==> config.mk <==
export PLATFORM = asap7
export DESIGN_NAME = pe_mesh_drain
export DESIGN_NICKNAME = d
export VERILOG_FILES = /design/src/rtl/pe_types.sv /design/src/rtl/pe_drain_fifo.sv /design/src/rtl/pe_mesh_drain.sv
export SDC_FILE = /design/constraint.sdc
export NUM_CORES = 1
export LEC_CHECK = 0
export ABC_AREA = 1
export BUFFER_PORTS_ARGS = -buffer_cell BUFx2_ASAP7_75t_R
export CORE_MARGIN = 2
export CORE_UTILIZATION = 60
export CORNER = BC
export CTS_CLUSTER_SIZE = 24
export DETAILED_ROUTE_END_ITERATION = 8
export PLACE_DENSITY = 0.88
export SYNTH_ARGS = -nofsm -noshare
export SYNTH_HDL_FRONTEND = slang
export SYNTH_SLANG_ARGS = --single-unit
==> constraint.sdc <==
# times in ps, capacitances in fF
create_clock -name clk -period 1090 [get_ports clk]
set_clock_uncertainty 10 [all_clocks]
set_input_delay 272.5 -clock clk [delete_from_list [all_inputs] [get_ports clk]]
set_output_delay 272.5 -clock clk [all_outputs]
set_load 0.5 [all_outputs]
==> src/rtl/pe_types.sv <==
// Shared PE-mesh types plus a reusable round-robin picker.
package pe_types;

  localparam int unsigned PKT_SRC_W  = 4;
  localparam int unsigned PKT_DST_W  = 4;
  localparam int unsigned PKT_DATA_W = 24;

  typedef struct packed {
    logic [PKT_SRC_W-1:0]  src;
    logic [PKT_DST_W-1:0]  dst;
    logic [PKT_DATA_W-1:0] payload;
  } packet_t;

  localparam int MESH_DRAIN_CH = 8;

  // Widest request vector rr_pick handles; callers zero-extend narrower ones.
  localparam int unsigned RR_MAX_W = 32;
  localparam int unsigned RR_IDX_W = $clog2(RR_MAX_W);

  // One-hot grant to the first requester at or after ptr, wrapping at n.
  function automatic logic [RR_MAX_W-1:0] rr_pick(
    input logic [RR_MAX_W-1:0] req,
    input int unsigned         ptr,
    input int unsigned         n = MESH_DRAIN_CH
  );
    logic [RR_MAX_W-1:0] gnt;
    logic                found;
    int unsigned         idx;
    gnt   = '0;
    found = 1'b0;
    for (int unsigned k = 0; k < RR_MAX_W; k++) begin
      idx = ptr + k;
      if (idx >= n) idx = idx - n;
      if (k < n && !found && req[RR_IDX_W'(idx)]) begin
        gnt[RR_IDX_W'(idx)] = 1'b1;
        found               = 1'b1;
      end
    end
    return gnt;
  endfunction

endpackage

==> src/rtl/pe_drain_fifo.sv <==
// First-word-fall-through circular buffer; head is read straight from storage.
module pe_drain_fifo
  import pe_types::*;
#(
  parameter int unsigned DEPTH = 4
) (
  input  logic                         clk,
  input  logic                         rst_n,
  input  logic                         push,
  input  packet_t                      push_data,
  input  logic                         pop,
  output logic                         full,
  output logic                         empty,
  output logic [$clog2(DEPTH+1)-1:0]   count,
  output packet_t                      rdata
);

  localparam int unsigned AW = $clog2(DEPTH);
  localparam int unsigned CW = $clog2(DEPTH + 1);

  packet_t        mem [DEPTH];
  logic [AW-1:0]  wr_ptr;
  logic [AW-1:0]  rd_ptr;
  logic           do_push;
  logic           do_pop;

  assign full    = (count == CW'(DEPTH));
  assign empty   = (count == '0);
  assign do_pop  = pop && !empty;
  assign do_push = push && (!full || do_pop);
  assign rdata   = mem[rd_ptr];

  always_ff @(posedge clk or negedge rst_n) begin
    if (!rst_n) begin
      wr_ptr <= '0;
      rd_ptr <= '0;
      count  <= '0;
      for (int unsigned i = 0; i < DEPTH; i++) mem[i] <= '0;
    end else begin
      if (do_push) begin
        mem[wr_ptr] <= push_data;
        wr_ptr      <= wr_ptr + AW'(1);
      end
      if (do_pop) rd_ptr <= rd_ptr + AW'(1);
      // Simultaneous push and pop leaves occupancy unchanged.
      case ({do_push, do_pop})
        2'b10:   count <= count + CW'(1);
        2'b01:   count <= count - CW'(1);
        default: count <= count;
      endcase
    end
  end

endmodule

==> src/rtl/pe_mesh_drain.sv <==
// Round-robin merge of the mesh output channels into one pull-handshake stream.
module pe_mesh_drain
  import pe_types::*;
#(
  parameter int unsigned N_CH  = MESH_DRAIN_CH,
  parameter int unsigned DEPTH = 4,
  parameter int unsigned CNT_W = 16
) (
  input  logic                 clk,
  input  logic                 rst,
  output logic [N_CH-1:0]      mesh_out_deq,
  input  logic [N_CH-1:0]      mesh_out_empty,
  input  packet_t [N_CH-1:0]   mesh_out_rdata,
  input  logic                 drain_en,
  input  logic                 out_deq,
  output logic                 out_empty,
  output packet_t              out_rdata,
  output logic                 idle,
  output logic [CNT_W-1:0]     pkt_count
);

  localparam int unsigned PTR_W = $clog2(N_CH);
  localparam int unsigned CW    = $clog2(DEPTH + 1);

  logic [PTR_W-1:0]    rr_ptr;
  logic [PTR_W-1:0]    rr_ptr_nxt;
  logic [PTR_W-1:0]    gidx;
  logic [N_CH-1:0]     grant;
  logic [RR_MAX_W-1:0] pick;
  logic                space;
  logic                push;
  logic                pop;
  logic                fifo_full;
  logic [CW-1:0]       fifo_count;
  packet_t             push_data;

  // Grant selection; out_deq only matters when the buffer is full.
  always_comb begin
    grant      = '0;
    gidx       = '0;
    push_data  = '0;
    rr_ptr_nxt = rr_ptr;
    space      = !fifo_full || out_deq;
    pick       = rr_pick(RR_MAX_W'(~mesh_out_empty), 32'(rr_ptr), N_CH);
    if (rst && drain_en && space) grant = N_CH'(pick);
    for (int unsigned i = 0; i < N_CH; i++) begin
      if (grant[i]) begin
        gidx      = PTR_W'(i);
        push_data = mesh_out_rdata[i];
      end
    end
    push = |grant;
    if (push) rr_ptr_nxt = (32'(gidx) == N_CH - 1) ? '0 : gidx + PTR_W'(1);
  end

  assign mesh_out_deq = grant;
  assign pop          = out_deq && (fifo_count != '0);
  assign idle         = out_empty && (&mesh_out_empty);

  always_ff @(posedge clk or negedge rst) begin
    if (!rst) begin
      rr_ptr    <= '0;
      pkt_count <= '0;
    end else begin
      rr_ptr <= rr_ptr_nxt;
      if (pop && (pkt_count != {CNT_W{1'b1}})) pkt_count <= pkt_count + CNT_W'(1);
    end
  end

  pe_drain_fifo #(
    .DEPTH (DEPTH)
  ) u_fifo (
    .clk       (clk),
    .rst_n     (rst),
    .push      (push),
    .push_data (push_data),
    .pop       (out_deq),
    .full      (fifo_full),
    .empty     (out_empty),
    .count     (fifo_count),
    .rdata     (out_rdata)
  );

endmodule

==> results of run 1 <==
[layout make-up]
type,instances,share of cell area
Multi-Input combinational cell,1100,0.520
Sequential cell,154,0.260
Timing Repair Buffer,342,0.113
Tie cell,154,0.0301
Inverter,150,0.0299
Tap cell,130,0.0169
Clock buffer,19,0.0166
Clock inverter,13,0.0129
[power breakdown]
part           total, mW  switching [mW]  internal, mW
sequential         0.408          0.0770         0.331
clock              0.205          0.0995         0.105
combinational       1.26           0.795         0.470
[worst min path at each step]
stage	from	endpoint	slack [ps]
detailed placement	pkt_count[15]$_DFFE_PN0P_	pkt_count[15]$_DFFE_PN0P_	29
CTS	pkt_count[15]$_DFFE_PN0P_	pkt_count[15]$_DFFE_PN0P_	30
global route	pkt_count[15]$_DFFE_PN0P_	pkt_count[15]$_DFFE_PN0P_	30
finish	pkt_count[15]$_DFFE_PN0P_	pkt_count[15]$_DFFE_PN0P_	30
global placement	pkt_count[15]$_DFFE_PN0P_	pkt_count[15]$_DFFE_PN0P_	29
floorplan	pkt_count[15]$_DFFE_PN0P_	pkt_count[15]$_DFFE_PN0P_	28
[kinds of logic after synthesis]
| family | after synthesis | share of synthesized area |
|---|---|---|
| buffers and inverters | 247 | 0.0783 |
| DFF | 154 | 0.307 |
| xor gates and xnor gates | 25 | 0.0211 |
| AOI/OAI and AO/OA | 481 | 0.287 |
| and+or+nand+nor | 594 | 0.305 |
| other | 1 | 0.000230 |
[flip-flops by register name (all words and copies together) (netlist names)]
register	cells
u_fifo.count	3
u_fifo.wr_ptr	2
u_fifo.rd_ptr	2
u_fifo.mem	128
pkt_count	16
rr_ptr	3
[critical path, delay by kind of cell]
family | cells | cell delay, ps
AND/OR/NAND/NOR | 11 | 274
buffers and inverters | 3 | 82
AO/OA/AOI/OAI | 1 | 13
[through the flow]
step           power (mW)  hold WS (ps)  std cells  area (um2)
6_report             1.88          29.5       2062         224
5_1_grt              1.94          30.4       2062         224
4_1_cts              1.87          29.6       2062         224
3_5_place_dp         1.67          29.4       2030         217
3_3_place_gp         1.65          29.1       2030         217
2_1_floorplan        1.48          27.9       1655         197
[cell usage after synthesis, drive strengths merged]
cell	count	area share
INV	150	0.035
AND3	10	0.0046
OR4	3	0.0016
AOI22	84	0.065
OAI21	162	0.10
OR5	1	0.00061
TIEHI	1	0.00023
NAND2	195	0.092
XOR2	24	0.020
BUF	97	0.043
AND2	120	0.055
NOR3	20	0.018
OA21	4	0.0022
NOR2	156	0.073
DFFASRHQN	154	0.31
AO21	134	0.062
AOI21	97	0.060
XNOR2	1	0.00084
AND4	45	0.024
OR2	6	0.0028
NAND3	38	0.033
[routing by layer]
metal	global-route usage	up-vias	share of wire
M1	-	5678	-
M2	0.281	8294	0.28
M3	0.269	1563	0.48
M4	0.0404	360	0.15
M5	0.0684	0	0.086
M6	0	0	0
M7	0	-	0
==> implementation parameters, run 1 <==
Parameter                              Value

Global route
  Vias in the first global route ... 14400
  GRT Util Overall ... 0.135
  Global-route wire length before repair ... 8150 um
  Maximum number of pins on one net before global-route repair ... 105
  Leftover overflow at the end of global routing ... 0

Synthesis
  Sequential-to-total area share from yosys stat ... 0.307
  Number of distinct standard cells referenced by the synthesized netlist ... 32
  FF+latch count, synth ... 154
  Area of the mapped netlist ... 190 um2
  Cell count after synthesis ... 1502
  Synth warnings ... 1
  Post-Syn Area per Cell ... 0.126 um2

Critical path
  Critical register-to-register path startpoint ... rr_ptr[0]$_DFFE_PN0P_
  Required time at the worst-slack endpoint ... 808 ps
  Critical register-to-register path endpoint ... u_fifo.mem[62]$_DFFE_PN0P_
  Most used cell along the critical path ... NOR2x1
  Critical path type ... primary input to output pin
  Register-to-Register Path Depth ... 20
  End point of the critical path ... mesh_out_deq[0]
  Stage delay of the slowest cell on the critical path ... 65 ps
  Slowest library cell on the worst path ... NOR3x1
  Startpoint type of the worst setup path ... primary input
  R2R Setup Slk ... 315 ps
  Crit path from ... mesh_out_empty[0]
  Critical path capture point type ... output pin
  CP Cell Sequence ... BUFx2, NOR2x1, NOR2x1, AND2x2, NOR2x1, NOR2x1, NOR2x1, NOR3x1, NAND2x1, NOR2x1, NOR2x1, NAND2x1, OAI21x1, INVx2, BUFx2
  Worst EP arrival ... 666 ps
  Largest fanout on the critical path ... 19

Cells and area
  Combined flip-flop and latch cell area ... 58.4 um2
  Count of inserted antenna diode cells ... 0
  Share of cells above drive strength 1 ... 0.286
  Number of nets in the layout ... 2187
  Most frequent standard cell in the layout excluding fill and tap cells ... BUFx2
  Layout Area Growth over Synthesis ... 18.0%
  Finished Core Util ... 0.721
  Footprint of the multi-input gates ... 117 um2
  Most frequent cells in the layout ... 324 x BUFx2, 188 x NAND2x1, 162 x OAI21x1
  Fill cell count ... 1577

Die
  Core region area ... 311 um2
  Overall die height ... 21.8 um
  Die X ... 21.8 um
  Number of top-level pins ... 326
  Effective utilization at floorplan ... 0.611
  Die Outline Area ... 475 um2
  Number of cell rows ... 65

STA
  Worst-Margin Slew ... 249 ps
  Slew HR ... 0.220
  Period utilization ... 0.870
  Final hold violations ... 0
  Count of final setup violators ... 0
  Final Critical Period ... 948 ps
  Count of final max-slew check failures ... 0
  Achievable frequency ... 1050 MHz
  Sum of negative setup slack ... 0 ps
  Worst Slack Setup Final ... 142 ps
  Setup repair after global routing missed its margin ... no

Detailed routing
  Antenna viol nets, final ... 0
  DRC violations left ... 0
  Via count normalized by instance count ... 7.71
  Number of DRC markers after the initial detailed-route iteration ... 298
  Detail Route M3 WL ... 2610 um
  Routed vias ... 15900
  M4 wire length ... 808 um
  Routed len/inst ... 2.64 um
  Post-Route WL ... 5440 um
  Number of detailed-routing iterations run before antenna repair ... 4
  M2 Routed Length ... 1550 um

Clock network
  Hold_buf cts ... 0
  Number of H-tree levels ... 4
  Clock sink total ... 154
  Worst-Skew Late Latency ... 63 ps
  Setup fix buffers added after clock tree synthesis ... 0
  Number of buffers inserted during clock tree synthesis ... 17
  Cells resized by post-CTS repair ... 0
  Root buf cell ... BUFx4
  Max Buffers Root-to-Sink ... 2
  Clock transition at the registers of the reported paths ... 13 ps
  TritonCTS clock tree ... built

Run status
  Result of the run ... finished, final reports clean

Placed design
  Gp weighted congestion ... 0.657
  Number of input and output port buffers inserted ... 325
  Setup slack after placement ... 149 ps
  Post-DP HPWL ... 4050 um

Power and ir drop
  Total power per unit cell area ... 8380 nW/um2
  Worst-case vdd ir drop ... 4.35 mV
  Total leakage power ... 127 nW

Flow run
  Max-capacitance violation count ... 0

Hold path
  Path type of the worst min-delay path ... register to register
  Depth of the worst hold-timing path ... 1
(Power assumes the default switching activity.)
==> run 2, diff against run 1 <==
--- a/config.mk
+++ b/config.mk
@@ -6,7 +6,7 @@
 export NUM_CORES = 1
 export LEC_CHECK = 0
 export ABC_AREA = 1
-export BUFFER_PORTS_ARGS = -buffer_cell BUFx2_ASAP7_75t_R
+export BUFFER_PORTS_ARGS = -buffer_cell BUFx4_ASAP7_75t_R
 export CORE_MARGIN = 2
 export CORE_UTILIZATION = 60
 export CORNER = BC
==> implementation parameters, run 2 (synthesized netlist as in run 1, its figures left out) <==
Parameter                              Value

Run status
  Result of the run ... finished, final reports clean

STA
  Final-layout worst hold slack ... 30.1 ps (+0.546 ps)
  Count of final max-slew check failures ... 0 (unchanged)
  Achievable frequency ... 1040 MHz (-1.6%)
  Worst-Margin Slew ... 231 ps (-18.6 ps)
  Slew HR ... 0.278 (+0.0580)
  Period utilization ... 0.884 (+0.0139)
  Setup repair after global routing missed its margin ... no
  Final hold violations ... 0 (unchanged)
  Final Critical Period ... 964 ps (+15.2 ps)
  Count of final setup violators ... 0 (unchanged)
  Sum of negative setup slack ... 0 ps (unchanged)

Global route
  Leftover overflow at the end of global routing ... 0 (unchanged)
  Maximum number of pins on one net before global-route repair ... 112 (+6.7%)
  Vias in the first global route ... 14500 (+0.80%)
  Global-route wire length before repair ... 8340 um (+2.3%)
  GRT Util Overall ... 0.138 (+0.00372)

Critical path
  CP Cell Sequence ... BUFx4, NOR2x1, NOR2x1, AND2x2, NOR2x1, NOR2x1, NOR2x1, NOR3x1, NAND2x1, NOR2x1, NOR2x1, NAND2x1, OAI21x1, INVx2, BUFx4
  Most used cell along the critical path ... NOR2x1
  Worst EP arrival ... 681 ps (+15 ps)
  Stage delay of the slowest cell on the critical path ... 67 ps (about the same)
  Critical path type ... primary input to output pin
  Buffers and inverters on the worst path ... 3 (unchanged)
  Largest fanout on the critical path ... 19 (unchanged)
  Critical path capture point type ... output pin
  Required time at the worst-slack endpoint ... 808 ps (about the same)
  Slowest library cell on the worst path ... NOR3x1
  Startpoint type of the worst setup path ... primary input
  Category of cells accounting for the largest share of critical-path delay ... simple AND/OR/NAND/NOR gates

Clock network
  Worst-Skew Late Latency ... 65 ps (about the same)
  Cells resized by post-CTS repair ... 0 (unchanged)
  Number of buffers inserted during clock tree synthesis ... 17 (unchanged)
  Root buf cell ... BUFx4
  Max Buffers Root-to-Sink ... 2 (unchanged)
  Clock transition at the registers of the reported paths ... 15 ps (about the same)
  Setup fix buffers added after clock tree synthesis ... 0 (unchanged)
  Clock sink total ... 154 (unchanged)
  Hold_buf cts ... 0 (unchanged)
  TritonCTS clock tree ... built
  Number of H-tree levels ... 4 (unchanged)

Cells and area
  Footprint of the multi-input gates ... 117 um2 (unchanged)
  Largest register by flop count ... u_fifo.mem
  Final Instance Count excl. Fillers ... 2062 (unchanged)
  Most frequent standard cell in the layout excluding fill and tap cells ... BUFx4
  Combined flip-flop and latch cell area ... 58.4 um2 (unchanged)
  Leading registers by flop count ... u_fifo.mem: 128 flops, pkt_count: 16 flops
  Count of inserted antenna diode cells ... 0 (unchanged)
  Layout Area Growth over Synthesis ... 23.1%
  Most frequent cells in the layout ... 326 x BUFx4, 188 x NAND2x1, 162 x OAI21x1
  Number of nets in the layout ... 2187 (unchanged)
  Fill cell count ... 1602 (+1.6%)
  Share of cells above drive strength 1 ... 0.286 (unchanged)
  Number of flip-flops under the largest register name ... 128 (unchanged)

Die
  Effective utilization at floorplan ... 0.611 (unchanged)
  Overall die height ... 21.8 um (unchanged)
  Number of top-level pins ... 326 (unchanged)
  Core region area ... 311 um2 (unchanged)
  Number of cell rows ... 65 (unchanged)
  Die X ... 21.8 um (unchanged)
  Die Outline Area ... 475 um2 (unchanged)

Power and ir drop
  Total power consumption of the routed design ... 1.93 mW (+2.6%)
  Total power per unit cell area ... 8240 nW/um2 (-1.6%)
  Total leakage power ... 137 nW (+8.5%)
  Worst-case vdd ir drop ... 3.73 mV (-14%)

Detailed routing
  Routed len/inst ... 2.69 um (+2.0%)
  Antenna viol nets, final ... 0 (unchanged)
  Number of DRC markers after the initial detailed-route iteration ... 325 (+9.1%)
  Number of detailed-routing iterations run before antenna repair ... 4 (unchanged)
  DRC violations left ... 0 (unchanged)
  Via count normalized by instance count ... 7.59 (-1.5%)
  Routed vias ... 15700 (-1.5%)
  Post-Route WL ... 5550 um (+2.0%)

Placed design
  Number of input and output port buffers inserted ... 325 (unchanged)
  Instance count after placement with tap cells included ... 2030 (unchanged)
  Gp weighted congestion ... 0.634 (-3.4%)
  Post-DP HPWL ... 4130 um (+2.0%)

Hold path
  Path type of the worst min-delay path ... register to register

Flow run
  Max-capacitance violation count ... 0 (unchanged)
run 2: cell count changes in the layout (fill, tap and decap cells not counted), moves of 2 or more:
cell / change
CKINVDCx6p67: +3
CKINVDCx5p33: -3
BUFx8: -2
BUFx2: -324
BUFx4: +325
run 2: where the power goes:
part	leakage, nW	internal [mW]	switching (mW)
logic	115	0.516	0.796
clock network	4.65	0.0995	0.104
registers	17.5	0.331	0.0780
total	137	0.947	0.978
run 2: path summary, 6_finish.rpt:
kind | start | to | slack, ps | cells past startpoint
min reg2reg | pkt_count[15]$_DFFE_PN0P_ | pkt_count[15]$_DFFE_PN0P_ | 30 | 1
min in group asynchronous | rst | u_fifo.mem[15]$_DFFE_PN0P_ | 204 | 1
max reg2reg | rr_ptr[0]$_DFFE_PN0P_ | u_fifo.mem[51]$_DFFE_PN0P_ | 315 | 20
max in group asynchronous | rst | u_fifo.mem[127]$_DFFE_PN0P_ | 739 | 2
max | mesh_out_empty[0] | mesh_out_deq[0] | 126 | 15
min | pkt_count[15]$_DFFE_PN0P_ | pkt_count[15]$_DFFE_PN0P_ | 30 | 1
run 2: area by class of cell:
cell class / count / area share
tap: 130 / 0.0162
timing repair buffer: 342 / 0.149
inverter: 150 / 0.0286
tie: 154 / 0.0288
clock inverter: 15 / 0.0144
clock buffer: 17 / 0.0144
multi-input combinational: 1100 / 0.499
sequential: 154 / 0.250
run 2: routing by layer:
| metal | wire [um] | up-vias | part of all wire | global-route usage |
|---|---|---|---|---|
| M1 | - | 5678 | - | - |
| M2 | 1590 | 8153 | 0.29 | 0.285 |
| M3 | 2700 | 1481 | 0.49 | 0.281 |
| M4 | 798 | 342 | 0.14 | 0.0442 |
| M5 | 457 | 0 | 0.082 | 0.0661 |
| M6 | 0 | 0 | 0 | 0 |
| M7 | 0 | - | 0 | 0 |
run 2: through the flow:
stage                     area (um2)  setup slack [ps]  utilization
final                            234               126        0.752
after global routing             234               117        0.752
after CTS                        234               136        0.752
after detailed placement         227               137        0.730
after global placement           227               142        0.730
after floorplan                  197               237            -
==> run 3, diff against run 2 <==
--- a/config.mk
+++ b/config.mk
@@ -6,13 +6,14 @@
 export NUM_CORES = 1
 export LEC_CHECK = 0
 export ABC_AREA = 1
-export BUFFER_PORTS_ARGS = -buffer_cell BUFx4_ASAP7_75t_R
 export CORE_MARGIN = 2
-export CORE_UTILIZATION = 60
+export CORE_UTILIZATION = 51
 export CORNER = BC
 export CTS_CLUSTER_SIZE = 24
 export DETAILED_ROUTE_END_ITERATION = 8
-export PLACE_DENSITY = 0.88
+export DONT_BUFFER_PORTS = 1
+export PLACE_DENSITY = 0.69
 export SYNTH_ARGS = -nofsm -noshare
 export SYNTH_HDL_FRONTEND = slang
 export SYNTH_SLANG_ARGS = --single-unit
+export TNS_END_PERCENT = 20
==> implementation parameters, run 3 (synthesized netlist as in run 1, its figures left out) <==
Parameter                              Value

Global route
  Leftover overflow at the end of global routing ... 0 (unchanged)
  Routing usage on M3 ... 0.225 (-0.0559)
  Global-route wire length before repair ... 7780 um (-6.7%)
  Vias in the first global route ... 12700 (-12%)
  Grt M4 use ... 0.0574 (+0.0131)
  Most crowded layer after global routing ... M2
  Grt M2 use ... 0.244 (-0.0411)
  Maximum number of pins on one net before global-route repair ... 156 (+39%)
  GRT Util Overall ... 0.117 (-0.0218)

Clock network
  Root buf cell ... BUFx4
  Max Buffers Root-to-Sink ... 2 (unchanged)
  Worst-Skew Late Latency ... 65 ps (about the same)
  Clock sink total ... 154 (unchanged)
  Clock transition at the registers of the reported paths ... 13 ps (-2 ps)
  Setup fix buffers added after clock tree synthesis ... 0 (unchanged)
  Number of buffers inserted during clock tree synthesis ... 17 (unchanged)
  TritonCTS clock tree ... built
  Cells resized by post-CTS repair ... 0 (unchanged)
  Hold_buf cts ... 0 (unchanged)
  Number of H-tree levels ... 4 (unchanged)

Detailed routing
  M2 Routed Length ... 1720 um (+8.0%)
  Routed vias ... 14100 (-9.8%)
  DRC violations left ... 0 (unchanged)
  Antenna viol nets, final ... 0 (unchanged)
  Number of detailed-routing iterations run before antenna repair ... 4 (unchanged)
  Via count normalized by instance count ... 8.09 (+6.6%)
  Routed len/inst ... 3.06 um (+14%)
  Number of DRC markers after the initial detailed-route iteration ... 240 (-26%)
  M4 wire length ... 748 um (-6.3%)
  Detail Route M3 WL ... 2480 um (-8.0%)
  Post-Route WL ... 5340 um (-3.8%)

Critical path
  Most used cell along the critical path ... NOR2x1
  CP Cell Sequence ... INVx1, NOR2x1, OA21x2, NOR2x1, NOR2x1, NOR2x1, NOR3x1, NAND2x1, NOR2x1, NOR2x1, NAND2x1, OAI21x1, INVx2
  Stage delay of the slowest cell on the critical path ... 67 ps (about the same)
  Worst EP arrival ... 619 ps (-62 ps)
  Required time at the worst-slack endpoint ... 808 ps (about the same)
  Critical path capture point type ... output pin
  Critical path type ... primary input to output pin
  Slowest library cell on the worst path ... NOR3x1
  Largest fanout on the critical path ... 19 (unchanged)
  Register-to-Register Path Depth ... 20 (unchanged)
  Startpoint type of the worst setup path ... primary input

Cells and area
  Most frequent cells in the layout ... 188 x NAND2x1, 162 x OAI21x1, 154 x DFFASRHQNx1, 154 x TIEHIx1, 152 x NOR2x1
  Combined flip-flop and latch cell area ... 58.4 um2 (unchanged)
  Number of nets in the layout ... 1862 (-15%)
  Footprint of the multi-input gates ... 117 um2 (unchanged)
  Leading registers by flop count ... u_fifo.mem: 128 flops, pkt_count: 16 flops
  Largest register by flop count ... u_fifo.mem
  Count of inserted antenna diode cells ... 0 (unchanged)
  Share of cells above drive strength 1 ... 0.141 (-0.145)
  Final Instance Count excl. Fillers ... 1746 (-15%)
  Most frequent standard cell in the layout excluding fill and tap cells ... NAND2x1
  Layout Area Growth over Synthesis ... 4.81%
  Fill cell count ... 2030 (+27%)
  Number of flip-flops under the largest register name ... 128 (unchanged)

Die
  Number of cell rows ... 70 (+7.7%)
  Overall die height ... 23.3 um (+6.9%)
  Core region area ... 363 um2 (+17%)
  Die Outline Area ... 543 um2 (+14%)
  Number of top-level pins ... 326 (unchanged)
  Die X ... 23.3 um (+6.9%)
  Effective utilization at floorplan ... 0.523 (-0.0882)

Placed design
  Number of input and output port buffers inserted ... 0 (-100%)
  Gp weighted congestion ... 0.614 (-3.3%)
  Instance count after placement with tap cells included ... 1715 (-16%)
  Post-DP HPWL ... 3890 um (-5.9%)

STA
  Count of final max-slew check failures ... 0 (unchanged)
  Final hold violations ... 0 (unchanged)
  Achievable frequency ... 1110 MHz (+6.9%)
  Period utilization ... 0.827 (-0.0572)
  Slew HR ... 0.304 (+0.0259)
  Worst-Margin Slew ... 223 ps (-8.30 ps)
  Sum of negative setup slack ... 0 ps (unchanged)
  Final Critical Period ... 901 ps (-62.3 ps)
  Count of final setup violators ... 0 (unchanged)
  Setup repair after global routing missed its margin ... no

Hold path
  Depth of the worst hold-timing path ... 1 (unchanged)
  Path type of the worst min-delay path ... register to register

Power and ir drop
  Worst-case vdd ir drop ... 2.45 mV (-34%)
  Share of total power in the clock network ... 0.110 (+0.004)
  Total leakage power ... 112 nW (-19%)
  Pint ... 0.853 mW (-9.9%)
  Switching share of total power ... 0.523 (+0.0146)
  Combinational group share of total power ... 0.662 (-0.020)
  Total power per unit cell area ... 8980 nW/um2 (+9.0%)
  Proportion of power drawn by flip-flops and latches ... 0.227 (+0.015)
  P_sw ... 0.935 mW (-4.5%)

Run status
  Result of the run ... finished, final reports clean

Flow run
  Max-capacitance violation count ... 0 (unchanged)
run 3: per-layer routing:
metal | share of wire | up-vias
M1 | - | 5027
M6 | 0 | 2
M4 | 0.14 | 286
M2 | 0.32 | 7624
M7 | 0 | -
M5 | 0.072 | 2
M3 | 0.46 | 1186
run 3: worst paths after layout:
kind / startpoint / endpoint / slack (ps)
max reg2reg: rr_ptr[0]$_DFFE_PN0P_ / u_fifo.mem[34]$_DFFE_PN0P_ / 312
min reg2reg: pkt_count[6]$_DFFE_PN0P_ / pkt_count[6]$_DFFE_PN0P_ / 30
min in group asynchronous: rst / u_fifo.mem[78]$_DFFE_PN0P_ / 190
max: mesh_out_empty[2] / mesh_out_deq[0] / 189
max in group asynchronous: rst / u_fifo.mem[98]$_DFFE_PN0P_ / 828
min: pkt_count[6]$_DFFE_PN0P_ / pkt_count[6]$_DFFE_PN0P_ / 30
run 3: area by class of cell:
| class | instances | share of cell area |
|---|---|---|
| well taps | 140 | 0.0205 |
| repair buffers | 17 | 0.00777 |
| flip-flops and latches | 154 | 0.293 |
| clock buffers | 23 | 0.0215 |
| tie cells | 154 | 0.0338 |
| multi-input cells | 1100 | 0.586 |
| inverters | 150 | 0.0336 |
| clock inverters | 8 | 0.00359 |
run 3: critical path: cells and delay by family:
| kind | cells | cell delay, ps |
|---|---|---|
| and+or+nand+nor | 9 | 240 |
| AOI/OAI and AO/OA | 2 | 39 |
| buffers and inverters | 2 | 47 |
run 3: power groups by stage:
| stage | logic [mW] | registers [mW] | clock network (mW) |
|---|---|---|---|
| after floorplan | 1.10 | 0.382 | 0 |
| after global placement | 1.17 | 0.409 | 0 |
| after detailed placement | 1.18 | 0.410 | 0 |
| after CTS | 1.18 | 0.406 | 0.199 |
| after global routing | 1.23 | 0.412 | 0.206 |
| final | 1.18 | 0.407 | 0.197 |
run 3: per-stage QoR:
step / util / instance area [um2] / hold slack (ps) / setup WS (ps) / total power [mW]
floorplan: - / 197 / 27.9 / 237 / 1.48
global placement: 0.534 / 194 / 29.0 / 200 / 1.58
detailed placement: 0.534 / 194 / 29.8 / 197 / 1.59
CTS: 0.548 / 199 / 30.1 / 196 / 1.79
global route: 0.548 / 199 / 31.0 / 179 / 1.85
finish: 0.548 / 199 / 30.0 / 189 / 1.79
